[config.mk]
export PLATFORM = asap7
export DESIGN_NAME = reci_nr_iter_flat
export DESIGN_NICKNAME = d
export VERILOG_FILES = /design/src/rtl/reci_nr_iter_if.sv /design/src/rtl/reci_nr_iter.sv /design/src/flat_wrapper.sv
export SDC_FILE = /design/constraint.sdc
export NUM_CORES = 2
export LEC_CHECK = 0
export BUFFER_PORTS_ARGS = -buffer_cell BUFx2_ASAP7_75t_R
export CAP_MARGIN = 10
export CORE_MARGIN = 2
export CORE_UTILIZATION = 65
export CORNER = TC
export CTS_BUF_LIST = BUFx2_ASAP7_75t_R BUFx4_ASAP7_75t_R BUFx8_ASAP7_75t_R
export DETAILED_ROUTE_END_ITERATION = 6
export GPL_TIMING_DRIVEN = 0
export PLACE_DENSITY = 0.88
export SYNTH_ARGS = -nofsm -noshare
export SYNTH_HDL_FRONTEND = slang
export SYNTH_SLANG_ARGS = --single-unit
[constraint.sdc]
# times in ps, capacitances in fF
create_clock -name clk -period 1820 [get_ports clk]
set_clock_uncertainty 5 [all_clocks]
set_input_delay 182 -clock clk [delete_from_list [all_inputs] [get_ports clk]]
set_output_delay 182 -clock clk [all_outputs]
set_load 1 [all_outputs]
[src/rtl/reci_nr_iter_if.sv]
// Request/response bundle for the Newton-Raphson reciprocal unit.
// The caller holds the master side and the reciprocal engine holds the slave side.
interface reci_nr_iter_if #(
  parameter int FLT_WIDTH = 23,
  parameter int TAG_WIDTH = 4
);
  logic                 i_valid;
  logic                 i_ready;
  logic [FLT_WIDTH-1:0] i_x;
  logic [TAG_WIDTH-1:0] i_tag;
  logic                 o_valid;
  logic                 o_ready;
  logic [FLT_WIDTH-1:0] o_result;
  logic                 o_exact;
  logic [TAG_WIDTH-1:0] o_tag;

  modport master (
    output i_valid, i_x, i_tag, o_ready,
    input  i_ready, o_valid, o_result, o_exact, o_tag
  );

  modport slave (
    input  i_valid, i_x, i_tag, o_ready,
    output i_ready, o_valid, o_result, o_exact, o_tag
  );
endinterface

[src/rtl/reci_nr_iter.sv]
// Multi-cycle Newton-Raphson reciprocal of X = 1.i_x, returning the fraction of 2/X.
// A table seed is refined NR_ITER times on a single shared multiplier.
module reci_nr_iter #(
  parameter int FLT_WIDTH  = 23,
  parameter int ADDR_WIDTH = 3,
  parameter int SEED_WIDTH = 8,
  parameter int GUARD      = 6,
  parameter int NR_ITER    = 3,
  parameter int TAG_WIDTH  = 4
) (
  input logic            clk,
  input logic            rst,
  reci_nr_iter_if.slave  bus
);
  localparam int F        = FLT_WIDTH;
  localparam int W        = FLT_WIDTH + GUARD;
  localparam int SEED_MAX = 2 ** (SEED_WIDTH + 1) - 1;
  localparam logic [2:0]   LAST_ITER = 3'(NR_ITER - 1);
  localparam logic [W+1:0] TWO       = {2'b10, {W{1'b0}}};

  typedef enum logic [2:0] {IDLE, SEED, MUL_T, MUL_Y, ROUND, DONE} state_e;
  typedef logic [2**ADDR_WIDTH-1:0][SEED_WIDTH:0] seed_tab_t;

  // Each entry is 2/X at the interval midpoint in Q1.SEED_WIDTH, i.e. twice the wanted 1/X seed.
  function automatic seed_tab_t buildSeedTable();
    seed_tab_t tab;
    longint    num;
    longint    den;
    longint    q;
    tab = '0;
    num = longint'(1) << (SEED_WIDTH + ADDR_WIDTH + 2);
    for (int a = 0; a < 2 ** ADDR_WIDTH; a++) begin
      den = longint'(2 ** (ADDR_WIDTH + 1) + 2 * a + 1);
      q   = num / den;
      if (q > longint'(SEED_MAX)) q = longint'(SEED_MAX);
      tab[a] = q[SEED_WIDTH:0];
    end
    return tab;
  endfunction

  localparam seed_tab_t SEED_TAB = buildSeedTable();

  state_e               state_q, state_d;
  logic [F-1:0]         x_q, x_d;
  logic [TAG_WIDTH-1:0] tag_q, tag_d;
  logic [W:0]           y_q, y_d;
  logic [W:0]           t_q, t_d;
  logic [2:0]           iter_q, iter_d;
  logic                 valid_q, valid_d;
  logic [F-1:0]         result_q, result_d;
  logic                 exact_q, exact_d;
  logic [TAG_WIDTH-1:0] oTag_q, oTag_d;

  logic [W:0]          xFull;
  logic [SEED_WIDTH:0] seedVal;
  logic [W:0]          yInit;
  logic [W+1:0]        twoMinusT;
  logic [W+1:0]        mulB;
  logic [2*W+2:0]      prod;
  logic [W:0]          prodW;
  logic [F:0]          rounded;
  logic [F-1:0]        roundRes;
  logic                unusedBits;

  assign xFull     = {1'b1, x_q, {GUARD{1'b0}}};
  assign seedVal   = SEED_TAB[x_q[F-1 -: ADDR_WIDTH]];
  assign yInit     = {1'b0, seedVal, {(W - SEED_WIDTH - 1){1'b0}}};
  assign twoMinusT = TWO - {1'b0, t_q};

  // The one multiplier always takes Y; the other operand is X for T, (2-T) for the Y update.
  assign mulB  = (state_q == MUL_Y) ? twoMinusT : {1'b0, xFull};
  assign prod  = {{(W+2){1'b0}}, y_q} * {{(W+1){1'b0}}, mulB};
  assign prodW = prod[2*W:W];

  // R = 2Y shifts Y left one place, so R's fraction is y_q[W-2:0] and the round bit is y_q[GUARD-2].
  assign rounded = {1'b0, y_q[W-2:GUARD-1]} + {{F{1'b0}}, y_q[GUARD-2]};

  always_comb begin
    roundRes = rounded[F-1:0];
    if (y_q[W] || rounded[F]) begin
      roundRes = '1;
    end else if (!y_q[W-1]) begin
      roundRes = '0;
    end
  end

  assign unusedBits = ^{prod[2*W+2:2*W+1], prod[W-1:0], y_q[GUARD-3:0]};

  always_comb begin
    state_d  = state_q;
    x_d      = x_q;
    tag_d    = tag_q;
    y_d      = y_q;
    t_d      = t_q;
    iter_d   = iter_q;
    valid_d  = valid_q;
    result_d = result_q;
    exact_d  = exact_q;
    oTag_d   = oTag_q;
    case (state_q)
      IDLE: begin
        if (bus.i_valid) begin
          x_d     = bus.i_x;
          tag_d   = bus.i_tag;
          state_d = SEED;
        end
      end
      SEED: begin
        y_d     = yInit;
        iter_d  = '0;
        state_d = MUL_T;
      end
      MUL_T: begin
        t_d     = prodW;
        state_d = MUL_Y;
      end
      MUL_Y: begin
        y_d     = prodW;
        iter_d  = iter_q + 3'd1;
        state_d = (iter_q == LAST_ITER) ? ROUND : MUL_T;
      end
      ROUND: begin
        result_d = (x_q == '0) ? '0 : roundRes;
        exact_d  = (x_q == '0);
        oTag_d   = tag_q;
        valid_d  = 1'b1;
        state_d  = DONE;
      end
      DONE: begin
        if (bus.o_ready) begin
          valid_d = 1'b0;
          state_d = IDLE;
        end
      end
      default: state_d = IDLE;
    endcase
  end

  always_ff @(posedge clk) begin
    if (rst) begin
      state_q  <= IDLE;
      x_q      <= '0;
      tag_q    <= '0;
      y_q      <= '0;
      t_q      <= '0;
      iter_q   <= '0;
      valid_q  <= 1'b0;
      result_q <= '0;
      exact_q  <= 1'b0;
      oTag_q   <= '0;
    end else begin
      state_q  <= state_d;
      x_q      <= x_d;
      tag_q    <= tag_d;
      y_q      <= y_d;
      t_q      <= t_d;
      iter_q   <= iter_d;
      valid_q  <= valid_d;
      result_q <= result_d;
      exact_q  <= exact_d;
      oTag_q   <= oTag_d;
    end
  end

  assign bus.i_ready  = (state_q == IDLE);
  assign bus.o_valid  = valid_q;
  assign bus.o_result = result_q;
  assign bus.o_exact  = exact_q;
  assign bus.o_tag    = oTag_q;
endmodule
[src/flat_wrapper.sv]
// flat-port wrapper written by rule: the top's interface ports become plain ports
module reci_nr_iter_flat 
#(
  parameter int FLT_WIDTH  = 23,
  parameter int ADDR_WIDTH = 3,
  parameter int SEED_WIDTH = 8,
  parameter int GUARD      = 6,
  parameter int NR_ITER    = 3,
  parameter int TAG_WIDTH  = 4
)
  (clk, rst, bus_i_valid, bus_i_x, bus_i_tag, bus_o_ready, bus_i_ready, bus_o_valid, bus_o_result, bus_o_exact, bus_o_tag);
  reci_nr_iter_if #(.FLT_WIDTH(FLT_WIDTH), .TAG_WIDTH(TAG_WIDTH)) bus_i ();
  input logic clk;
  input logic rst;
  input wire logic [$bits(bus_i.i_valid)-1:0] bus_i_valid;
  input wire logic [$bits(bus_i.i_x)-1:0] bus_i_x;
  input wire logic [$bits(bus_i.i_tag)-1:0] bus_i_tag;
  input wire logic [$bits(bus_i.o_ready)-1:0] bus_o_ready;
  output wire logic [$bits(bus_i.i_ready)-1:0] bus_i_ready;
  output wire logic [$bits(bus_i.o_valid)-1:0] bus_o_valid;
  output wire logic [$bits(bus_i.o_result)-1:0] bus_o_result;
  output wire logic [$bits(bus_i.o_exact)-1:0] bus_o_exact;
  output wire logic [$bits(bus_i.o_tag)-1:0] bus_o_tag;
  assign bus_i.i_valid = bus_i_valid;
  assign bus_i.i_x = bus_i_x;
  assign bus_i.i_tag = bus_i_tag;
  assign bus_i.o_ready = bus_o_ready;
  assign bus_i_ready = bus_i.i_ready;
  assign bus_o_valid = bus_i.o_valid;
  assign bus_o_result = bus_i.o_result;
  assign bus_o_exact = bus_i.o_exact;
  assign bus_o_tag = bus_i.o_tag;
  reci_nr_iter #(.FLT_WIDTH(FLT_WIDTH), .ADDR_WIDTH(ADDR_WIDTH), .SEED_WIDTH(SEED_WIDTH), .GUARD(GUARD), .NR_ITER(NR_ITER), .TAG_WIDTH(TAG_WIDTH)) u_core (.clk(clk), .rst(rst), .bus(bus_i));
endmodule
# ---- Yosys cells after proc, flatten, opt, wreduce, memory -nomap -nowiden
# Memories as Yosys holds them, arrays and structs flattened. A register that Yosys moved wholly into a read port is not among the register bits.
# Cells that the tools add are included.
# Widths: inputs -> output; s select.
dict set report op_classes {
  n_addsub 3
  mul 1
  div_mod_pow 0
  shift 0
  reduce_logical 8
  eq_ne 8
  bitwise_logic 0
  magnitude_cmp 1
  mux 15
}
# op count
set ops {}
lappend ops {{$mux 23} 3}
lappend ops {{$pmux 30 s2} 1}
lappend ops {{$mul 30x31->59} 1}
lappend ops {{$mux 31} 1}
lappend ops {{$sub 31x30->31 const A} 1}
lappend ops {{$add 23x1->24} 1}
lappend ops {{$logic_not 23->1} 1}
lappend ops {{$pmux 3 s6} 1}
lappend ops {{$mux 3} 5}
lappend ops {{$eq 3x2->1 const B} 3}
lappend ops {{$mux 9} 1}
lappend ops {{$eq 3x3->1 const B} 2}
lappend ops {{$pmux 3 s2} 1}
lappend ops {{$reduce_and 2->1} 3}
lappend ops {{$lt 3x4->1 const B} 1}
lappend ops {{$ne 2x2->1 const B} 2}
lappend ops {{$reduce_bool 2->1} 2}
lappend ops {{$add 3x1->3 const B} 1}
lappend ops {{$eq 3x1->1 const B} 1}
lappend ops {{$logic_not 3->1} 1}
lappend ops {{$pmux 1 s2} 1}
lappend ops {{$logic_or 1x1->1} 1}
lappend ops {{$mux 1} 1}
dict set report word_totals {
  inputBits 31
  latchBits 0
  romBits 72
  ram_bits 0
  wordCells 47
  ff_bits 122
  out_inout_bits 30
  mem_count 1
}
# name depth word_bits read_ports rd_clocked_by_memory_dff wr line
set memory_table {}
lappend memory_table {{(no name shown)} 8 9 1 1 0 reci_nr_iter.sv:66} ;# assign seedVal = SEED_TAB[x_q[F-1 -: ADDR_WIDTH]];

# ---- Logic depth before layout (Yosys ltp)
dict set report depth {
  word_depth 4
  ltp_mapped 41
  mapped_depth_nobuf 38
}

# ---- Least setup slack after synthesis
# OpenSTA, ideal clock, no wires.
dict set report synth_path {
  path_kind {register to register}
  startpoint {register u_core.t_q[0]}
  endpoint {register u_core.y_q[23]}
  setup_time_ps 21.6
  slack_ps 451.7
  arrival_time_ps 1341.7
  n_path_buf 3
  path_stages_with_launch 40
  period_less_slack_ps 1368.3
  path_cell_list {DFFHQNx1 > BUFx4f > AND5x2 > AND5x2 > AND4x1 > AND3x1 > AND3x1 > AND2x2 > AND3x1 > OA21x2 > AO21x1 > BUFx2 > BUFx2 > OR2x2 > FAx1 > FAx1 > INVx1 > FAx1 > [... 4 more ...] > INVx1 > FAx1 > INVx1 > FAx1 > INVx1 > FAx1 > XNOR2x2 > INVx1 > NAND2x1 > OR2x2 > OR4x1 > OR3x1 > OA211x2 > OAI21x1 > AO21x1 > XNOR2x2 > AO21x1 > AOI21x1}
}
dict set report synth_between {
  elab_chain_cells 4
}
# item line
set synth_rtl {}
lappend synth_rtl {{start: declaration} reci_nr_iter.sv:47} ;# logic [W:0] t_q, t_d;
lappend synth_rtl {{start signal: assignment} reci_nr_iter.sv:156} ;# t_q <= t_d;
lappend synth_rtl {{$sub 31x30->31} reci_nr_iter.sv:68} ;# assign twoMinusT = TWO - {1'b0, t_q};
lappend synth_rtl {{$mux 31} reci_nr_iter.sv:71} ;# assign mulB = (state_q == MUL_Y) ? twoMinusT : {1'b0, xFull};
lappend synth_rtl {{$mul 30x31->59} reci_nr_iter.sv:72} ;# assign prod = {{(W+2){1'b0}}, y_q} * {{(W+1){1'b0}}, mulB};
lappend synth_rtl {{$pmux 30 s2} reci_nr_iter.sv:100} ;# case (state_q)
lappend synth_rtl {{end signal: assignment} reci_nr_iter.sv:155} ;# y_q <= y_d;
lappend synth_rtl {{end: declaration} reci_nr_iter.sv:46} ;# logic [W:0] y_q, y_d;
# Every way passes these cells.
# A chain may end at the register's enable or synchronous reset.

# ---- Worst setup path in the final report
dict set report layout_path {
  startpoint {register u_core.t_q[0]}
  endpoint {register u_core.y_q[27]}
}
# The elaborated chain is that of the path after synthesis.

==> metrics.md <==
| Metric | Value |
|---|---|
| Status | `finished, final reports clean` |
| CORE AREA | `763 um2` |
| Final setup violation count | `0` |
| Startpoint types | `flop` |
| First-pass GRT wire length | `20800 um` |
| Buffers added on ports | `60` |
| Longest Clk Path Bufs | `2` |
| Drt wl/cell | `2.78 um` |
| Post-synthesis cell type count | `42` |
| Chip width | `around 32 um` |
| Most Frequent Cell on Critical Path | `FAx1` |
| Row cnt | `102` |
| Post-route insts no fill | `5019` |
| Critical path class | `reg2reg` |
| Initial core utilization | `0.658` |
| Minimum clock period | `roughly 1600 ps` |
| Pwr Total | `between 0.0004 and 0.0005 W` |
| Die area | `1010 um2` |
| Fillers | `between 3000 and 4000` |
| Endpoint class of the critical path | `flop` |
| Nets | `~5600` |
| Max FO, Critical Path | `10` |
| Synthesized net count | `5471` |
| Lkg Pwr | `530 nW` |
| RSZ-0062 raised after global routing | `false` |
| Pins over their slew limit | `0` |
| Yosys reg bits | `130` |
| Clock slew at reported path FFs | `17 ps` |
| PD cells | `850 nW/um2` |
| Vias in the first global route | `36733` |
| Maximum vdd drop | `724 uV` |
| Global placement routability congestion | `0.735` |
| Mean area per synthesized cell | `0.107 um2` |
| Slew headroom | `0.423` |
| Fin crit share | `0.878` |
| Worst slew pin tran | `185 ps` |
| WL M4 | `3250 um` |
| Most frequent cells in the layout | `INVx1, FAx1, NOR2x1` |
| DRT iter0 DRCs | `1112` |
| Share of cells above drive strength 1 | `0.299` |
| Setup_tns | `0 ps` |
| CP max stage delay | `between 100 and 150 ps` |
| Vias per cell | `7.58` |
| Async set or reset register ratio after synthesis | `0` |
| Total gr overflow | `0` |
| Die height | `31.8 um` |
| Top FF cell, synth | `DFFHQNx1` |
| Routed vias | `approximately 38000` |
| CTS Buf Count | `17` |
| Uppermost layer routed | `M7` |
| Hold buffer count at CTS | `0` |
| Min-Delay Path Class | `reg2reg` |
| WL final | `14000 um` |
| CTS-repair resized insts | `0` |
| CTS H-Tree Depth | `4` |
| Inserted Diodes | `0` |
| Dpl cells | `4987` |
| Root Driver | `BUFx8` |
| HPWL after DPL | `around 12000 um` |
| Crit path DAT | `roughly 1600 ps` |
| Hold Fails Final Rpt | `0` |
| M3 wire len | `6470 um` |
| TritonCTS clock tree | `built` |
| Drt pass-1 iters | `5` |
| Yosys warnings | `1` |
| Worst EP required | `1862 ps` |
| Antenna Violating Nets Remaining | `0` |
| Total track usage | `0.168` |
| Worst-Skew Late Latency | `67 ps` |
| Seq/Total Area, Yosys | `0.0756` |
| Ports | `between 60 and 70` |
| Setup bufs post-CTS | `0` |
| Commonest non-fill, non-tap cell in the layout | `INVx1` |
| Max_cap viols | `0` |
| Slowest CP cell | `FAx1` |
| DRC violations left | `0` |
| Netlist Area Pre-Place | `between 500 and 600 um2` |
| Layout area overhead | `3.37%` |
| Achievable Freq | `0.626 GHz` |
| CTS Sinks | `130` |
| Wire length on M2 | `3020 um` |
| Cells after synthesis | `~4700` |
| Largest net degree at the start of global routing | `17` |
==> where the power goes <==
| group | leakage [nW] | switching [W] | internal (W) |
|---|---|---|---|
| combinational | 495 | 0.000169 | 0.0000979 |
| sequential | 28.9 | 0.00000532 | 0.0000922 |
| clock | 5.84 | 0.0000381 | 0.0000378 |
| total | 530 | 0.000212 | 0.000228 |
==> synthesized netlist by cell type (2+ instances only) <==
cell      number  area, um2
AO21x1       105       9.19
OAI21x1       35       4.08
AO32x1        17       1.98
NOR3x1         5      0.802
NAND2x1      121       10.6
BUFx6f         3      0.437
OA21x2        99       10.1
MAJx2         62       8.14
AND5x1         7      0.816
OR4x1         13       1.33
AND4x1        17       1.74
OR3x1         79       6.91
OA22x2         5      0.729
AND5x2         2      0.583
XNOR2x1        3      0.525
XOR2x2       119       19.1
BUFx3          5      0.437
BUFx2        260       19.0
AO22x1         5      0.656
XNOR2x2      171       27.4
FAx1         769        157
DFFHQNx1     130       37.9
AOI21x1       40       4.67
AOI211x1       4      0.700
AND2x2       125       10.9
OA211x2       57       6.65
AND4x2         2      0.233
OAI22x1       39       5.69
AO221x1        8       1.17
NAND3x1        2      0.321
NOR2x1       586       51.3
OR5x1          2      0.233
INVx1       1263       55.2
OR2x2        418       36.6
AND3x1        86       7.52
==> path summary, 6_finish.rpt <==
check / start / to / slack [ps] / cells after the start
worst max-delay path: u_core.t_q[0]$_SDFFE_PP0P_ / u_core.y_q[27]$_SDFFE_PP0P_ / 222 / 39
worst min-delay path: u_core.bus.o_result[18]$_SDFFE_PP0P_ / u_core.bus.o_result[18]$_SDFFE_PP0P_ / 65 / 2
worst max register to register: u_core.t_q[0]$_SDFFE_PP0P_ / u_core.y_q[27]$_SDFFE_PP0P_ / 222 / 39
worst min register to register: u_core.bus.o_result[18]$_SDFFE_PP0P_ / u_core.bus.o_result[18]$_SDFFE_PP0P_ / 65 / 2
==> routing by layer <==
metal / up-vias / GRT usage
M4: 793 / 0.0996
M2: 20509 / 0.329
M7: - / 0.00601
M6: 20 / 0.00694
M1: 12034 / -
M3: 4571 / 0.328
M5: 119 / 0.0664
==> kinds of logic (layout without fill, tap and decap cells) <==
| kind of cell | count (synthesis) | in the layout | synth area share |
|---|---|---|---|
| buffers and inverters | 1533 | 1625 | 0.150 |
| DFF | 130 | 130 | 0.0756 |
| adders and majority gates | 831 | 831 | 0.329 |
| AOI/OAI and AO/OA | 419 | 419 | 0.0928 |
| xor gates and xnor gates | 293 | 293 | 0.0937 |
| and+or+nand+nor | 1465 | 1465 | 0.259 |
==> sequential cells by signal, indices dropped and copies added, names as in the netlist <==
signal               count
u_core.bus.o_exact       1
u_core.bus.o_result     23
u_core.bus.o_tag         4
u_core.bus.o_valid       1
u_core.iter_q            3
u_core.seedVal           8
u_core.state_q           3
u_core.t_q              30
u_core.tag_q             4
u_core.x_q              23
u_core.y_q              30
==> metrics by stage <==
step,hold slack (ps),area (um2),utilization,setup slack [ps]
2_1_floorplan,62.3,502,-,452
4_1_cts,64.2,519,0.680,257
3_5_place_dp,64.0,514,0.673,265
5_1_grt,65.9,519,0.680,194
3_3_place_gp,63.4,514,0.673,276
6_report,64.5,519,0.680,222
==> final cells by class <==
class | count | area, um2 | share of cell area
Tap cell | 256 | 7.46 | 0.0144
Inverter | 1263 | 55.2 | 0.107
Sequential cell | 130 | 37.9 | 0.0731
Clock buffer | 19 | 3.22 | 0.00621
Buffer | 270 | 20.0 | 0.0387
Timing Repair Buffer | 60 | 4.37 | 0.00843
Clock inverter | 13 | 1.85 | 0.00357
Multi-Input combinational cell | 3008 | 389 | 0.749
==> worst max-delay path, delay by kind of cell, from the launching register on <==
kind / cells / cell delay, ps
compound gates: 7 / 194
xor+xnor: 2 / 92
fa+ha+maj: 8 / 515
buf+inv: 10 / 285
flops: 1 / 53
simple gates: 12 / 416
Note: power is estimated with default switching activity, not from simulation.
